The PDK used here is IHP SG13G2 with a modified .lib file: the timing, capacitance and power values were changed, while the .lef, .gds and wire RC files are unchanged. All results below are for the modified .lib, and differ from what the original PDK gives.

`config.mk`:
```
export PLATFORM = ihp-sg13g2
export DESIGN_NAME = instruction_loader
export DESIGN_NICKNAME = d
export VERILOG_FILES = /design/src/rtl/instruction_loader.sv
export SDC_FILE = /design/constraint.sdc
export NUM_CORES = 1
export LEC_CHECK = 0
export BUFFER_PORTS_ARGS = -buffer_cell sg13g2_buf_2
export CORE_UTILIZATION = 56
export DETAILED_ROUTE_END_ITERATION = 10
export GPL_ROUTABILITY_DRIVEN = 0
export LIB_FILES = /design/modified/sg13g2_stdcell_typ_1p20V_25C.lib
export PLACE_DENSITY = 0.88
export SLEW_MARGIN = 20
export SYNTH_ARGS = -nofsm -noshare
export SYNTH_HDL_FRONTEND = slang
export SYNTH_SLANG_ARGS = --single-unit
export TNS_END_PERCENT = 10
```
`constraint.sdc`:
```
create_clock -name clock -period 3.9 [get_ports clock]
set_clock_uncertainty 0.1 [all_clocks]
set_input_delay 0.39 -clock clock [delete_from_list [all_inputs] [get_ports clock]]
set_output_delay 0.39 -clock clock [all_outputs]
set_load 0.05 [all_outputs]
```
`src/rtl/instruction_loader.sv`:
```
// ---------------------------------------------------------------------------
// instruction_loader
//
// Bulk-copy engine that streams a block of words from the HD memory
// (synchronous read port, one-cycle read latency) into the instruction RAM
// write port at one word per cycle. It is used to load a program image before
// the processor starts fetching.
//
// Handshake: `start` is a request strobe. It is sampled only while the engine
// is idle. A start seen in any other state is dropped, not queued. The request
// operands (src_base, dst_base, word_count) are captured on the accepting
// edge, so they may change freely afterwards. Completion is reported by a
// one-cycle `done` pulse. `error` pulses together with `done` when the
// request was rejected for range.
//
// Ports
//   clock                 : single clock, rising edge
//   reset                 : asynchronous, active-high reset
//   start                 : copy request (sampled in IDLE only)
//   src_base              : first HD word address
//   dst_base              : first instruction RAM address
//   word_count            : words to copy, 0 .. 2^IADDR_WIDTH
//   hd_read_address       : registered HD read address
//   hd_read_data          : HD read data, valid the cycle after its address
//   i_ram_writing_address : registered instruction RAM write address
//   i_ram_input           : write data (pass-through of hd_read_data)
//   flag_write_i_ram      : write strobe, one word per high cycle
//   busy                  : copy in progress (COPY or DRAIN)
//   done                  : one-cycle completion pulse
//   error                 : one-cycle range-error pulse, coincident with done
//   checksum              : running sum of written words (optional)
//
// Build option
//   INSTRUCTION_LOADER_CHECKSUM_EN : when defined, `checksum` accumulates
//   every written word modulo 2^DATA_WIDTH. It is cleared on each accepted
//   start. When undefined, no accumulator exists and `checksum` is tied to 0.
// ---------------------------------------------------------------------------
module instruction_loader #(
    parameter int unsigned DATA_WIDTH    = 32,
    parameter int unsigned IADDR_WIDTH   = 10,
    parameter int unsigned HD_ADDR_WIDTH = 12
) (
    input  logic                     clock,
    input  logic                     reset,
    input  logic                     start,
    input  logic [HD_ADDR_WIDTH-1:0] src_base,
    input  logic [IADDR_WIDTH-1:0]   dst_base,
    input  logic [IADDR_WIDTH:0]     word_count,
    output logic [HD_ADDR_WIDTH-1:0] hd_read_address,
    input  logic [DATA_WIDTH-1:0]    hd_read_data,
    output logic [IADDR_WIDTH-1:0]   i_ram_writing_address,
    output logic [DATA_WIDTH-1:0]    i_ram_input,
    output logic                     flag_write_i_ram,
    output logic                     busy,
    output logic                     done,
    output logic                     error,
    output logic [DATA_WIDTH-1:0]    checksum
);

    // -----------------------------------------------------------------------
    // Constants
    // -----------------------------------------------------------------------
    // Instruction RAM depth, expressed at IADDR_WIDTH+2 bits so that the
    // range sum dst_base + word_count can never overflow.
    localparam logic [IADDR_WIDTH+1:0]   RAM_DEPTH = {2'b01, {IADDR_WIDTH{1'b0}}};
    localparam logic [IADDR_WIDTH:0]     CNT_ONE   = (IADDR_WIDTH+1)'(1);
    localparam logic [IADDR_WIDTH-1:0]   WADDR_ONE = IADDR_WIDTH'(1);
    localparam logic [HD_ADDR_WIDTH-1:0] RADDR_ONE = HD_ADDR_WIDTH'(1);

    // -----------------------------------------------------------------------
    // FSM state
    // -----------------------------------------------------------------------
    typedef enum logic [1:0] {
        S_IDLE   = 2'd0,
        S_COPY   = 2'd1,
        S_DRAIN  = 2'd2,
        S_FINISH = 2'd3
    } state_t;

    state_t state_q;
    state_t state_d;

    // -----------------------------------------------------------------------
    // Datapath registers
    // -----------------------------------------------------------------------
    // Reads still to issue after the address currently on hd_read_address.
    // When it reaches zero in COPY, the last read is on the bus.
    logic [IADDR_WIDTH:0]   remaining_q;
    // Destination address of the word whose read is currently on the bus.
    // It is handed to i_ram_writing_address one cycle later, when the data
    // returns from the HD memory.
    logic [IADDR_WIDTH-1:0] wr_ptr_q;
    // Set when the latched request failed the range check.
    logic                   err_q;

    // -----------------------------------------------------------------------
    // Request decode (only meaningful in IDLE)
    // -----------------------------------------------------------------------
    logic [IADDR_WIDTH+1:0] range_end;
    logic                   zero_count;
    logic                   range_err;
    logic                   accept;

    assign range_end  = {2'b00, dst_base} + {1'b0, word_count};
    assign zero_count = (word_count == '0);
    assign range_err  = (range_end > RAM_DEPTH);
    assign accept     = (state_q == S_IDLE) && start;

    // -----------------------------------------------------------------------
    // FSM: state register
    // -----------------------------------------------------------------------
    always_ff @(posedge clock or posedge reset) begin
        if (reset) begin
            state_q <= S_IDLE;
        end else begin
            state_q <= state_d;
        end
    end

    // -----------------------------------------------------------------------
    // FSM: next-state logic
    // -----------------------------------------------------------------------
    always_comb begin
        state_d = state_q;
        case (state_q)
            S_IDLE: begin
                if (start) begin
                    // Empty or out-of-range requests skip straight to the
                    // completion pulse without touching either memory.
                    if (zero_count || range_err) begin
                        state_d = S_FINISH;
                    end else begin
                        state_d = S_COPY;
                    end
                end
            end
            S_COPY: begin
                if (remaining_q == '0) begin
                    state_d = S_DRAIN;
                end
            end
            S_DRAIN: begin
                state_d = S_FINISH;
            end
            S_FINISH: begin
                state_d = S_IDLE;
            end
            default: begin
                state_d = S_IDLE;
            end
        endcase
    end

    // -----------------------------------------------------------------------
    // FSM: outputs decoded from state
    // -----------------------------------------------------------------------
    always_comb begin
        busy  = 1'b0;
        done  = 1'b0;
        error = 1'b0;
        case (state_q)
            S_COPY, S_DRAIN: begin
                busy = 1'b1;
            end
            S_FINISH: begin
                done  = 1'b1;
                error = err_q;
            end
            default: begin
                busy  = 1'b0;
                done  = 1'b0;
                error = 1'b0;
            end
        endcase
    end

    // -----------------------------------------------------------------------
    // Read/write address generation and write strobe
    // -----------------------------------------------------------------------
    // The HD port returns data one cycle after the address, so the write
    // side is the read side delayed by one cycle: every COPY cycle issues a
    // read, and the following cycle writes its data. DRAIN exists only to
    // write the data of the final read.
    always_ff @(posedge clock or posedge reset) begin
        if (reset) begin
            hd_read_address       <= '0;
            i_ram_writing_address <= '0;
            flag_write_i_ram      <= 1'b0;
            remaining_q           <= '0;
            wr_ptr_q              <= '0;
            err_q                 <= 1'b0;
        end else begin
            flag_write_i_ram <= (state_q == S_COPY);

            if (accept) begin
                err_q <= range_err;
                if (!zero_count && !range_err) begin
                    hd_read_address <= src_base;
                    remaining_q     <= word_count - CNT_ONE;
                    wr_ptr_q        <= dst_base;
                end
            end

            if (state_q == S_COPY) begin
                i_ram_writing_address <= wr_ptr_q;
                // The pointer may step past the top of the RAM after the last
                // word. That value is never used for a write.
                wr_ptr_q <= wr_ptr_q + WADDR_ONE;
                if (remaining_q != '0) begin
                    // HD addressing wraps naturally at 2^HD_ADDR_WIDTH.
                    hd_read_address <= hd_read_address + RADDR_ONE;
                    remaining_q     <= remaining_q - CNT_ONE;
                end
            end
        end
    end

    // Write data is the HD read data itself. It is only meaningful while the
    // strobe is high.
    assign i_ram_input = hd_read_data;

    // -----------------------------------------------------------------------
    // Optional checksum accumulator
    // -----------------------------------------------------------------------
`ifdef INSTRUCTION_LOADER_CHECKSUM_EN
    logic [DATA_WIDTH-1:0] checksum_q;

    // The last word is added on the edge that ends DRAIN. The sum is
    // therefore final in the done cycle and holds until the next accept.
    always_ff @(posedge clock or posedge reset) begin
        if (reset) begin
            checksum_q <= '0;
        end else if (accept) begin
            checksum_q <= '0;
        end else if (flag_write_i_ram) begin
            checksum_q <= checksum_q + hd_read_data;
        end
    end

    assign checksum = checksum_q;
`else
    assign checksum = '0;
`endif

    // -----------------------------------------------------------------------
    // Structural invariants
    // -----------------------------------------------------------------------
`ifndef SYNTHESIS
    always @(posedge clock) begin
        if (!reset) begin
            // A write can only happen while a copy is in flight.
            assert (!flag_write_i_ram || busy);
            // Completion and activity are mutually exclusive.
            assert (!(done && busy));
            // Error is only ever reported alongside done.
            assert (!error || done);
        end
    end
`endif

endmodule

```
`ihp-sg13g2_excerpts/config.mk`:
```
# From ihp-sg13g2/config.mk (excerpt)
# A value set with ?= is a default, which the design's own settings replace.
export DONT_USE_CELLS += \
sg13g2_lgcp_1 \
sg13g2_sighold \
sg13g2_slgcp_1 \
sg13g2_dfrbp_2
export IO_PLACER_V ?= Metal2
export IO_PLACER_H ?= Metal3
export MIN_ROUTING_LAYER    ?= Metal2
export MAX_ROUTING_LAYER    ?= Metal5
```
`ihp-sg13g2_excerpts/tech.lef`:
```
# From ihp-sg13g2/lef/sg13g2_tech.lef (excerpt)
LAYER Metal1
  TYPE ROUTING ;
  DIRECTION HORIZONTAL ;
  PITCH 0.42 ;
  WIDTH 0.16 ;
END Metal1
LAYER Metal2
  TYPE ROUTING ;
  DIRECTION VERTICAL ;
  PITCH 0.48 ;
  WIDTH 0.20 ;
END Metal2
LAYER Metal3
  TYPE ROUTING ;
  DIRECTION HORIZONTAL ;
  PITCH 0.42 ;
  WIDTH 0.20 ;
END Metal3
LAYER Metal4
  TYPE ROUTING ;
  DIRECTION VERTICAL ;
  PITCH 0.48 ;
  WIDTH 0.20 ;
END Metal4
LAYER Metal5
  TYPE ROUTING ;
  DIRECTION HORIZONTAL ;
  PITCH 0.42 ;
  WIDTH 0.20 ;
END Metal5
# From ihp-sg13g2/lef/sg13g2_stdcell.lef (excerpt)
SITE CoreSite
  CLASS CORE ;
  SIZE 0.48 BY 3.78 ;
END CoreSite
```
`ihp-sg13g2_excerpts/setRC.tcl`:
```
# From ihp-sg13g2/setRC.tcl (excerpt)
# Resistance in kohm and capacitance in pF, per um of wire. Final timing uses extracted values instead.
set_layer_rc -layer Metal2 -resistance 2.53519E-03 -capacitance 1.69121E-04
set_layer_rc -layer Metal3 -resistance 1.54329E-03 -capacitance 1.82832E-04
set_layer_rc -layer Metal4 -resistance 6.31424E-04 -capacitance 1.66454E-04
set_layer_rc -layer Metal5 -resistance 6.84051E-04 -capacitance 8.57431E-05
set_wire_rc -signal -resistance 2.07259E-03 -capacitance 1.73072E-04
set_wire_rc -clock -resistance 2.48603E-03 -capacitance 1.44812E-04
```
`ihp-sg13g2_excerpts/modified/cells.lib`:
```
/* Modified .lib (not the original IHP SG13G2 values) */
/* Excerpt of the modified library that the flow read. Cells: for some kinds of gate, the type with
   the most instances after synthesis. Some cells of the worst setup path after synthesis are
   included. Some of that path's arcs have their delay table, with only the index points near the
   path's slews and loads. Of an arc's conditions, only those that set its delay on the path are
   kept. The other tables are samples, cut to their first index points. Everything else is left out.
   */
/* /design/modified/sg13g2_stdcell_typ_1p20V_25C.lib (modified) */
library (sg13g2_stdcell_typ_1p20V_25C) {
  delay_model : table_lookup;
  capacitive_load_unit (1,pf);
  leakage_power_unit : "1pW";
  time_unit : "1ns";
  voltage_unit : "1V";
  input_threshold_pct_fall : 50;
  input_threshold_pct_rise : 50;
  nom_voltage : 1.2;
  output_threshold_pct_fall : 50;
  output_threshold_pct_rise : 50;
  slew_lower_threshold_pct_fall : 20;
  slew_lower_threshold_pct_rise : 20;
  slew_upper_threshold_pct_fall : 80;
  slew_upper_threshold_pct_rise : 80;
  power_lut_template (POWER_7x7ds1) {
    variable_1 : input_transition_time;
    variable_2 : total_output_net_capacitance;
  }
  lu_table_template (TIMING_DELAY_7x7ds1) {
    variable_1 : input_net_transition;
    variable_2 : total_output_net_capacitance;
  }
  power_lut_template (passive_POWER_7x1ds1) {
    variable_1 : input_transition_time;
  }
  cell (sg13g2_a21oi_1) {
    area : 9.072;
    cell_leakage_power : 146.531;
    pin (Y) {
      direction : "output";
      function : "!((A1*A2)+B1)";
      max_capacitance : 0.3;
      timing () {
        related_pin : "A2";
        timing_sense : negative_unate;
        timing_type : combinational;
        cell_rise (TIMING_DELAY_7x7ds1) {
          index_1 ("0.0186, 0.0966, 0.174");
          index_2 ("0.001, 0.0234, 0.039");
          values ( \
            "0.0527477, 0.178993, 0.265726", \
            "0.0797995, 0.210852, 0.29772", \
            "0.0961306, 0.237577, 0.325282" \
          );
        }
      }
    }
    pin (A1) {
      direction : "input";
      capacitance : 0.00286322;
    }
    pin (A2) {
      direction : "input";
      capacitance : 0.00289702;
    }
    pin (B1) {
      direction : "input";
      capacitance : 0.00273438;
    }
  }
  cell (sg13g2_and2_1) {
    area : 9.072;
    cell_leakage_power : 338.521;
    pin (X) {
      direction : "output";
      function : "(A*B)";
      max_capacitance : 0.3;
      timing () {
        related_pin : "A";
        timing_sense : positive_unate;
        timing_type : combinational;
        cell_rise (TIMING_DELAY_7x7ds1) {
          index_1 ("0.0186, 0.0966");
          index_2 ("0.001, 0.0234, 0.039");
          values ( \
            "0.0490601, 0.0999607, 0.132301", \
            "0.0728805, 0.124501, 0.156785" \
          );
        }
      }
    }
    pin (A) {
      direction : "input";
      capacitance : 0.0021866;
    }
    pin (B) {
      direction : "input";
      capacitance : 0.00218106;
    }
  }
  cell (sg13g2_buf_1) {
    area : 7.2576;
    cell_leakage_power : 150.031;
    pin (X) {
      direction : "output";
      function : "A";
      max_capacitance : 0.3;
      internal_power () {
        related_pin : "A";
        rise_power (POWER_7x7ds1) {
          index_1 ("0.0186, 0.0966, 0.174");
          index_2 ("0.001, 0.0234");
          values ( \
            "0.005943, 0.0063694", \
            "0.00566077, 0.00601027", \
            "0.00570028, 0.00595667" \
          );
        }
      }
    }
    pin (A) {
      direction : "input";
      capacitance : 0.00217285;
    }
  }
  cell (sg13g2_buf_2) {
    area : 9.072;
    pin (X) {
      direction : "output";
      function : "A";
      max_capacitance : 0.6;
      timing () {
        related_pin : "A";
        timing_sense : positive_unate;
        timing_type : combinational;
        cell_fall (TIMING_DELAY_7x7ds1) {
          index_1 ("0.0186, 0.0966");
          index_2 ("0.001, 0.0468");
          values ( \
            "0.0512801, 0.102957", \
            "0.0817561, 0.134525" \
          );
        }
      }
    }
    pin (A) {
      direction : "input";
      capacitance : 0.00251449;
    }
  }
  cell (sg13g2_dfrbpq_1) {
    area : 48.9888;
    cell_leakage_power : 964.875;
    pin (Q) {
      direction : "output";
      function : "IQ";
      max_capacitance : 0.3;
      timing () {
        related_pin : "CLK";
        timing_sense : non_unate;
        timing_type : rising_edge;
        cell_rise (TIMING_DELAY_7x7ds1) {
          index_1 ("0.0186, 0.0966, 0.174");
          index_2 ("0.001, 0.0234, 0.039");
          values ( \
            "0.128176, 0.181676, 0.217195", \
            "0.158984, 0.212956, 0.24857", \
            "0.180033, 0.233905, 0.26951" \
          );
        }
      }
    }
    pin (CLK) {
      direction : "input";
      capacitance : 0.00249271;
      internal_power () {
        rise_power (passive_POWER_7x1ds1) {
          index_1 ("0.0186, 0.0966, 0.174");
          values ( \
            "0.0166807, 0.0160974, 0.0161372" \
          );
        }
      }
    }
    pin (D) {
      direction : "input";
      capacitance : 0.00127766;
    }
    pin (RESET_B) {
      direction : "input";
      capacitance : 0.00457799;
    }
    ff (IQ,IQN) {
      clear : "RESET_B'";
      clocked_on : "CLK";
      next_state : "D";
    }
  }
  cell (sg13g2_inv_1) {
    area : 5.4432;
    cell_leakage_power : 98.285;
    pin (Y) {
      direction : "output";
      function : "!(A)";
      max_capacitance : 0.3;
      timing () {
        related_pin : "A";
        timing_sense : negative_unate;
        timing_type : combinational;
        cell_rise (TIMING_DELAY_7x7ds1) {
          index_1 ("0.0186, 0.0966");
          index_2 ("0.001, 0.0234, 0.039");
          values ( \
            "0.0150122, 0.0619747, 0.09354", \
            "0.0290784, 0.0929867, 0.12581" \
          );
        }
      }
    }
    pin (A) {
      direction : "input";
      capacitance : 0.0026954;
    }
  }
  cell (sg13g2_mux2_1) {
    area : 18.144;
    cell_leakage_power : 554.263;
    pin (X) {
      direction : "output";
      function : "(!S*A0)+(S*A1)";
      max_capacitance : 0.3;
      timing () {
        related_pin : "S";
        timing_sense : negative_unate;
        timing_type : combinational;
        when : "(A0 * !A1)";
        cell_fall (TIMING_DELAY_7x7ds1) {
          index_1 ("0.174, 0.3294, 0.6408");
          index_2 ("0.001, 0.0234");
          values ( \
            "0.197131, 0.264336", \
            "0.228258, 0.295558", \
            "0.273785, 0.34111" \
          );
        }
      }
    }
    pin (A0) {
      direction : "input";
      capacitance : 0.00336447;
    }
    pin (A1) {
      direction : "input";
      capacitance : 0.00349038;
    }
    pin (S) {
      direction : "input";
      capacitance : 0.00611088;
    }
  }
  cell (sg13g2_nand2_1) {
    area : 7.2576;
    cell_leakage_power : 125.118;
    pin (Y) {
      direction : "output";
      function : "!(A*B)";
      max_capacitance : 0.3;
    }
    pin (A) {
      direction : "input";
      capacitance : 0.00277049;
    }
    pin (B) {
      direction : "input";
      capacitance : 0.002859;
    }
  }
  cell (sg13g2_nand3_1) {
    area : 9.072;
    pin (Y) {
      direction : "output";
      function : "!(A*B*C)";
      max_capacitance : 0.3;
      timing () {
        related_pin : "B";
        timing_sense : negative_unate;
        timing_type : combinational;
        cell_fall (TIMING_DELAY_7x7ds1) {
          index_1 ("0.0186, 0.0966");
          index_2 ("0.001, 0.0234");
          values ( \
            "0.0730413, 0.258441", \
            "0.108642, 0.305599" \
          );
        }
      }
    }
    pin (A) {
      direction : "input";
      capacitance : 0.00276458;
    }
    pin (B) {
      direction : "input";
      capacitance : 0.00288911;
    }
    pin (C) {
      direction : "input";
      capacitance : 0.00286;
    }
  }
  cell (sg13g2_nor2_1) {
    area : 7.2576;
    cell_leakage_power : 113.605;
    pin (Y) {
      direction : "output";
      function : "!(A+B)";
      max_capacitance : 0.3;
    }
    pin (A) {
      direction : "input";
      capacitance : 0.00377044;
    }
    pin (B) {
      direction : "input";
      capacitance : 0.00361963;
    }
  }
  cell (sg13g2_nor4_2) {
    area : 21.7728;
    pin (Y) {
      direction : "output";
      function : "!(A+B+C+D)";
      max_capacitance : 0.6;
      timing () {
        related_pin : "D";
        timing_sense : negative_unate;
        timing_type : combinational;
        cell_rise (TIMING_DELAY_7x7ds1) {
          index_1 ("0.0186, 0.0966, 0.174");
          index_2 ("0.001, 0.0468, 0.078");
          values ( \
            "0.0485674, 0.265133, 0.409208", \
            "0.067499, 0.285114, 0.429746", \
            "0.0814398, 0.306412, 0.450903" \
          );
        }
      }
    }
    pin (A) {
      direction : "input";
      capacitance : 0.00714101;
    }
    pin (B) {
      direction : "input";
      capacitance : 0.00708928;
    }
    pin (C) {
      direction : "input";
      capacitance : 0.00703335;
    }
    pin (D) {
      direction : "input";
      capacitance : 0.00686212;
    }
  }
  cell (sg13g2_o21ai_1) {
    area : 9.072;
    cell_leakage_power : 178.562;
    pin (Y) {
      direction : "output";
      function : "!((A1+A2)*B1)";
      max_capacitance : 0.3;
      timing () {
        related_pin : "A1";
        timing_sense : negative_unate;
        timing_type : combinational;
        cell_rise (TIMING_DELAY_7x7ds1) {
          index_1 ("0.0186, 0.0966, 0.174");
          index_2 ("0.001, 0.0234");
          values ( \
            "0.0768677, 0.257171", \
            "0.109651, 0.294437", \
            "0.130967, 0.32633" \
          );
        }
      }
      internal_power () {
        related_pin : "B1";
        rise_power (POWER_7x7ds1) {
          index_1 ("0.0186, 0.0966");
          index_2 ("0.001, 0.0234, 0.039");
          values ( \
            "0.00271004, 0.00353186, 0.00351966", \
            "0.00246462, 0.00315416, 0.00321652" \
          );
        }
      }
    }
    pin (A1) {
      direction : "input";
      capacitance : 0.00414701;
    }
    pin (A2) {
      direction : "input";
      capacitance : 0.00410894;
    }
    pin (B1) {
      direction : "input";
      capacitance : 0.00394784;
    }
  }
  cell (sg13g2_or2_1) {
    area : 9.072;
    cell_leakage_power : 311.365;
    pin (X) {
      direction : "output";
      function : "(A+B)";
      max_capacitance : 0.3;
    }
    pin (A) {
      direction : "input";
      capacitance : 0.00316;
    }
    pin (B) {
      direction : "input";
      capacitance : 0.00294031;
    }
  }
  cell (sg13g2_or3_1) {
    area : 12.7008;
    pin (X) {
      direction : "output";
      function : "(A+B+C)";
      max_capacitance : 0.3;
      timing () {
        related_pin : "B";
        timing_sense : positive_unate;
        timing_type : combinational;
        cell_rise (TIMING_DELAY_7x7ds1) {
          index_1 ("0.0186, 0.0966");
          index_2 ("0.001, 0.0234");
          values ( \
            "0.047694, 0.0990628", \
            "0.0776507, 0.129499" \
          );
        }
      }
    }
    pin (A) {
      direction : "input";
      capacitance : 0.00332061;
    }
    pin (B) {
      direction : "input";
      capacitance : 0.00323537;
    }
    pin (C) {
      direction : "input";
      capacitance : 0.00307594;
    }
  }
  cell (sg13g2_tielo) {
    area : 7.2576;
    cell_leakage_power : 113.382;
    pin (L_LO) {
      direction : "output";
      function : "0";
    }
  }
  cell (sg13g2_xnor2_1) {
    area : 14.5152;
    cell_leakage_power : 377.848;
    pin (Y) {
      direction : "output";
      function : "!(A^B)";
      max_capacitance : 0.3;
    }
    pin (A) {
      direction : "input";
      capacitance : 0.0053407;
    }
    pin (B) {
      direction : "input";
      capacitance : 0.00483389;
    }
  }
  cell (sg13g2_xor2_1) {
    area : 14.5152;
    pin (X) {
      direction : "output";
      function : "(A^B)";
      max_capacitance : 0.3;
      timing () {
        related_pin : "B";
        timing_sense : positive_unate;
        timing_type : combinational;
        when : "!A";
        cell_rise (TIMING_DELAY_7x7ds1) {
          index_1 ("0.0186, 0.0966, 0.174");
          index_2 ("0.001, 0.0234");
          values ( \
            "0.0786017, 0.213514", \
            "0.111485, 0.248678", \
            "0.133841, 0.271114" \
          );
        }
      }
    }
    pin (A) {
      direction : "input";
      capacitance : 0.00545801;
    }
    pin (B) {
      direction : "input";
      capacitance : 0.00487883;
    }
  }
}
```
(results with the modified .lib)
### Yosys cells after proc, flatten, opt, wreduce, memory -nomap -nowiden

Index checks and enable logic that the tools add are counted.
Widths: inputs -> output; s select.

| storage, ports and cells | value |
|---|---|
| flip-flop bits (word level) | 47 |
| output and inout port bits | 90 |
| word-level logic and storage cells | 50 |

| cells by class | value |
|---|---|
| $lt $le $gt $ge | 1 |
| add/subtract/negate cells | 5 |
| multiplexer cells | 18 |
| eq/ne operators | 5 |
| reduce and logical (&&, ||, !) cells | 14 |

Operators by type and width:

| kind | number |
|---|---|
| $mux 12 | 4 |
| $mux 11 | 4 |
| $mux 10 | 3 |
| $logic_not 11->1 | 2 |
| $sub 11x1->11 const B | 2 |
| $add 10x11->12 | 1 |
| $add 12x1->12 const B | 1 |
| $gt 12x11->1 const B | 1 |
| $reduce_bool 11->1 | 1 |
| $add 10x1->10 const B | 1 |
| $pmux 2 s4 | 1 |
| $mux 2 | 3 |
| $eq 2x2->1 const B | 2 |
| $ne 2x2->1 const B | 2 |
| $reduce_and 2->1 | 2 |
| $reduce_bool 2->1 | 2 |
| $mux 1 | 3 |
| $eq 2x1->1 const B | 1 |
| $logic_and 1x1->1 | 2 |
| $logic_not 1->1 | 2 |
| $logic_not 2->1 | 1 |
| $reduce_or 2->1 | 1 |
| $logic_or 1x1->1 | 1 |

### Depth between registers and ports, before layout

| depth | value |
|---|---|
| depth in word-level cells | 8 |
| mapped depth | 15 |
| gate-level depth less buffers | 9 |

### Worst setup path after synthesis

Ideal clock, no wire load.

| timing path | value |
|---|---|
| kind | input port to flip-flop |
| start | in word_count[6] |
| end | reg hd_read_address[0] |
| slack | 1827 ps |
| cell stages on the path | 12 |
| arrival time | 1862 ps |
| setup time | 111 ps |
| data required time | 3689 ps |
| buffers on the path | 3 |
| path through | buf_4 xor2_1 mux2_1 a21oi_1 nand2_1 nor4_1 nand3_1 buf_2 nor4_2 buf_2 or3_1 nand3_1 |

| between the ends | value |
|---|---|
| cells in the longest elaborated chain, start to end | 8 |
| elaborated cells on any way between the ends | 10 |

Ends and longest elaborated chain:

| element | line | RTL |
|---|---|---|
| from (decl) | 48 | `input logic [IADDR_WIDTH:0] word_count,` |
| $add 10x11->12 | 104 | `assign range_end = {2'b00, dst_base} + {1'b0, word_count};` |
| $gt 12x11->1 | 106 | `assign range_err = (range_end > RAM_DEPTH);` |
| $logic_not 1->1 | 197 | `if (!zero_count && !range_err) begin` |
| $logic_and 1x1->1 (*) | 197 |  |
| $mux 12 (*) | 197 |  |
| $mux 12 (*) | 195 | `if (accept) begin` |
| $mux 12 | 209 | `if (remaining_q != '0) begin` |
| $mux 12 (*) | 204 | `if (state_q == S_COPY) begin` |
| to (signal assigned) | 198 | `hd_read_address <= src_base;` |
| to (signal assigned) | 211 | `hd_read_address <= hd_read_address + RADDR_ONE;` |
| to (decl) | 49 | `output logic [HD_ADDR_WIDTH-1:0] hd_read_address,` |

Mark *: on every way between the ends. The rest lies on a longest branch, timed or not.
A chain may end at the register's enable or synchronous reset.

### Worst setup path after layout

| timing path | value |
|---|---|
| start | in word_count[5] |
| end | reg wr_ptr_q[7] |

| between the ends | value |
|---|---|
| cells in the longest elaborated chain, start to end | 6 |
| elaborated cells on any way between the ends | 8 |

Ends and longest elaborated chain:

| element | line | RTL |
|---|---|---|
| $add 10x11->12 | 104 |  |
| $gt 12x11->1 | 106 |  |
| $logic_not 1->1 | 197 |  |
| $logic_and 1x1->1 (*) | 197 |  |
| $reduce_bool 2->1 (no source line) (*) | - |  |
| $reduce_and 2->1 (no source line) (*) | - |  |
| to (signal assigned) | 200 | `wr_ptr_q <= dst_base;` |
| to (signal assigned) | 208 | `wr_ptr_q <= wr_ptr_q + WADDR_ONE;` |
| to (decl) | 92 | `logic [IADDR_WIDTH-1:0] wr_ptr_q;` |

Marks and branches as above.

### Use of the excerpt's cells after synthesis

Instances and area:

| cell | number | total area (um^2) |
|---|---|---|
| buf_1 | 85 | 616.9 |
| dfrbpq_1 | 47 | 2302.5 |
| o21ai_1 | 45 | 408.2 |
| inv_1 | 43 | 234.1 |
| nand2_1 | 40 | 290.3 |
| a21oi_1 | 29 | 263.1 |
| nor2_1 | 28 | 203.2 |
| nand3_1 | 24 | 217.7 |
| or2_1 | 16 | 145.2 |
| and2_1 | 14 | 127.0 |
| mux2_1 | 13 | 235.9 |
| buf_2 | 11 | 99.8 |
| xnor2_1 | 10 | 145.2 |
| xor2_1 | 7 | 101.6 |
| or3_1 | 4 | 50.8 |
| nor4_2 | 1 | 21.8 |
| tielo | 1 | 7.3 |
| types not in the excerpt (17) | 102 | 1280.7 |
| all cells | 520 | 6751.1 |

### Cell delays on the worst setup path before layout

Ideal clock, no wire load.

| launch | value |
|---|---|
| kind | input port to flip-flop |
| arrival at the input port | 0.3900 ns |

Arc by arc:

| cell | timing arc | edge in and out | slew at the input (ns) | fanout | load capacitance (pF) | cell delay (ns) | arrival at the output (ns) |
|---|---|---|---|---|---|---|---|
| buf_4 | A -> X | rise -> rise | 0.0000 | 7 | 0.0270 | 0.0689 | 0.4589 |
| xor2_1 | B -> X | rise -> rise | 0.0363 | 5 | 0.0176 | 0.1865 | 0.6454 |
| mux2_1 | S -> X | rise -> fall | 0.1804 | 2 | 0.0058 | 0.2127 | 0.8581 |
| a21oi_1 | A2 -> Y | fall -> rise | 0.0449 | 1 | 0.0030 | 0.0731 | 0.9312 |
| nand2_1 | B -> Y | rise -> fall | 0.0592 | 1 | 0.0037 | 0.0818 | 1.0131 |
| nor4_1 | C -> Y | fall -> rise | 0.0546 | 2 | 0.0060 | 0.1312 | 1.1442 |
| nand3_1 | C -> Y | rise -> fall | 0.1319 | 1 | 0.0025 | 0.1372 | 1.2815 |
| buf_2 | A -> X | fall -> fall | 0.0844 | 6 | 0.0243 | 0.1037 | 1.3852 |
| nor4_2 | D -> Y | fall -> rise | 0.0427 | 7 | 0.0243 | 0.1648 | 1.5500 |
| buf_2 | A -> X | rise -> rise | 0.2073 | 10 | 0.0412 | 0.1594 | 1.7094 |
| or3_1 | B -> X | rise -> rise | 0.0807 | 1 | 0.0030 | 0.0761 | 1.7856 |
| nand3_1 | B -> Y | rise -> fall | 0.0199 | 1 | 0.0013 | 0.0760 | 1.8616 |

| end of the path | value |
|---|---|
| arrival time | 1.8616 ns |
| data required time | 3.6890 ns |
| slack | 1.8274 ns |

(results with the modified .lib)
==> impl_metrics.json <==
{
  "maxCapViolations": 0,
  "end_kind": "flip-flop",
  "p_per_area_nw_per_um2": 176.5,
  "grt_overflow": 0,
  "first_global_vias": 3389,
  "cts_setup_buffers": 0,
  "synthTopCellsByArea": "dfrbpq_1 (34%), buf_1 (9.1%), o21ai_1 (6.0%), nand2_1 (4.3%), a21oi_1 (3.9%)",
  "ys_ff_latch": 47,
  "clockPowerShare_pct": 15.2,
  "hold_viol_final": 0,
  "clkTransAtPathRegs_ns": 0.04,
  "final_max_slew_viol_count": 0,
  "yosysTopAreaCell": "dfrbpq_1",
  "die_w_microns": 144.8,
  "post-route-util_pct": 60.78,
  "clock_sinks": 47,
  "design.core.area_sq_um": 11580,
  "p_switching_uw": 177.0,
  "synth_area_sq_um": 6751,
  "synthCells": 520,
  "syn_to_final_growth_pct": 4.273,
  "path_class": "input pin to flip-flop",
  "ys_warn_count": 1,
  "synth_most_common_cell": "buf_1",
  "cp_max_fo": 8,
  "r2r_end": "hd_read_address[11]$_DFF_PP0_",
  "min_period_ns": 2.625,
  "relSlewSlack_pct": 85.08,
  "ys_types": 34,
  "cts_buffers": 9,
  "via_per_inst": 6.126,
  "cts_hold_buffers": 0,
  "grt_antenna_before_repair": 0,
  "core.rowCount": 28,
  "cts_resized": 0,
  "ir_worst_vdd_mv": 3.196,
  "hold_class": "flip-flop to flip-flop",
  "die_area_sq_um": 20970,
  "p_comb_share_pct": 9.4,
  "firstDrtPassIters": 4,
  "clock_path_buffers": 2,
  "r2r_start": "remaining_q[1]$_DFF_PP0_",
  "setup_violations": 0,
  "hold_end": "err_q$_DFFE_PP0P_",
  "clock_latency_ns": 0.18,
  "drv_fanout": 0,
  "synth_ff_type": "dfrbpq_1",
  "ios": 158,
  "switching_share_pct": 14.25,
  "startpoint_type": "input pin",
  "grt_pass1_wl_microns": 20890,
  "cts_tree": "done",
  "power.total_uw": 1243,
  "r2r_slack_ns": 2.02,
  "worstMarginPinSlew_ns": 0.3740,
  "cts_root_buf": "buf_4",
  "worst_slack_ns": 1.275,
  "max_freq_ghz": 0.3810,
  "dp_hpwl_microns": 10420,
  "crit_slowest_cell": "nand3_1",
  "r2r_cells": 11,
  "start_util_pct": 58.29,
  "antenna_cells_inserted": 0,
  "grt_use_total_pct": 8.326,
  "hold-path-cell-count": 2,
  "fin_nets": 618,
  "ant_nets": 0,
  "rsz0062_at_grt": "false",
  "tns_ns": 0,
  "crit_path_max_incr_delay_ns": 0.40,
  "cp_num_buf_inv": 4,
  "vias": 3363,
  "die_y_microns": 144.8,
  "port_buffers": 61,
  "postSynthAreaPerCell_sq_um": 12.98,
  "wirelength_microns": 13010,
  "drcViolationCount": 0,
  "ys_seq_area_share_pct": 34.11,
  "dr.first_iter.drc_count": 190,
  "critPathTopFamily": "simple AND/OR/NAND/NOR gates",
  "pwr-share-seq_pct": 75.5,
  "wl_per_cell_microns": 23.70,
  "fillers": 604,
  "synth_common_cells": "buf_1 (85), dfrbpq_1 (47), o21ai_1 (45)",
  "tap_cells": 0,
  "crit_path_start": "word_count[5]",
  "outcome": "finished clean",
  "crit_chain": "buf_2 > buf_1 > xor2_1 > nand2b_2 > nand3_1 > nand4_1 > nor4_1 > nand3_1 > a21oi_1 > buf_1 > buf_1 > or4_1 > and4_1",
  "dpl_worst_slack_ns": 1.128,
  "drive_gt1_share_pct": 13.48,
  "worstHoldStart": "err_q$_DFFE_PP0P_",
  "grt_start_max_net_pins": 9,
  "timing.hold.ws_ns": 0.1379,
  "worst_path_most_repeated_cell": "buf_1",
  "power.internal_uw": 1065,
  "crit_required_ns": 3.89,
  "cp.arrival_ns": 2.61,
  "p_leak_uw": 0.6055,
  "h-tree-depth": 3,
  "min_period_over_period_pct": 67.30,
  "synth.top_cell.area_share_pct": 34.11
}
## layout by cell type, fill, tap and decap left out, types with 2 or more instances in the layout
cell / n
mux2_1: 13
xor2_1: 7
inv_1: 44
a21o_1: 5
and2_1: 14
and3_1: 6
or2_1: 16
or3_1: 4
tielo: 32
a221oi_1: 16
or4_1: 12
nand4_1: 6
nand2_1: 40
nor2_1: 28
a22oi_1: 7
buf_1: 31
xnor2_1: 10
buf_4: 9
buf_2: 61
o21ai_1: 45
nor3_1: 15
a21oi_1: 29
nand2b_1: 5
nand3_1: 24
nor2b_1: 4
nor4_1: 2
and4_1: 7
nand3b_1: 6
dfrbpq_1: 47
## worst max-delay path by stage
stage	slack, ns	cells past startpoint	end
detailed placement	1.13	13	wr_ptr_q[7]$_DFFE_PP0P_
finish	1.28	13	wr_ptr_q[7]$_DFFE_PP0P_
global placement	1.27	12	wr_ptr_q[8]$_DFFE_PP0P_
CTS	1.33	13	wr_ptr_q[7]$_DFFE_PP0P_
global route	1.07	13	wr_ptr_q[8]$_DFFE_PP0P_
floorplan	1.83	12	hd_read_address[0]$_DFF_PP0_
## cell families (layout without fill, tap and decap cells)
kind of cell	after synthesis	after routing	synth area share (%)
muxes	13	13	3.494
other	1	32	0.1075
AOI/OAI and AO/OA	102	102	15.45
and+or+nand+nor	193	193	27.12
DFF	47	47	34.11
buffers and inverters	147	145	16.07
xor gates and xnor gates	17	17	3.655
## metrics by stage
stage | cells | cell area (sq um)
2_1_floorplan | 551 | 6976
6_report | 549 | 7040
3_3_place_gp | 539 | 6904
4_1_cts | 549 | 7040
5_1_grt | 549 | 7040
3_5_place_dp | 539 | 6904
## per-layer routing
metal   vias to the layer above  part of all wire [%]  routed length [microns]  track usage [%]
Metal5                        -                 0.038                        5                0
Metal2                     1520                    49                     6423            20.27
Metal3                       82                    48                     6208            13.78
Metal1                     1758                     -                        -                -
Metal4                        3                   2.9                      371          0.02182
## worst register-to-register path, delay by kind of cell, from the launching register on
kind / cells / stage delay, ns
flops: 1 / 0.18
buf+inv: 2 / 0.28
compound gates: 3 / 0.38
simple gates: 6 / 0.83
## sequential cells by signal, indices dropped and copies added, names as in the netlist
register,count
wr_ptr_q,10
i_ram_writing_address,10
hd_read_address,12
flag_write_i_ram,1
err_q,1
remaining_q,11
state_q,2
## power by group through the flow
stage | logic [uW] | clock network (uW) | registers [uW]
2_1_floorplan | 132 | 0 | 948
3_3_place_gp | 111 | 0 | 948
3_5_place_dp | 113 | 0 | 948
4_1_cts | 114 | 194 | 938
5_1_grt | 125 | 210 | 937
6_report | 116 | 188 | 938
## final cells by class
type / count / area [sq um] / share of cell area [%]
clock inverter: 1 / 5.443 / 0.07732
inverter: 43 / 234.1 / 3.325
tie: 32 / 232.2 / 3.299
clock buffer: 9 / 130.6 / 1.856
sequential: 47 / 2302 / 32.71
timing repair buffer: 92 / 778.4 / 11.06
multi-input combinational: 325 / 3357 / 47.68
No activity file was read; power rests on OpenSTA's default activity.
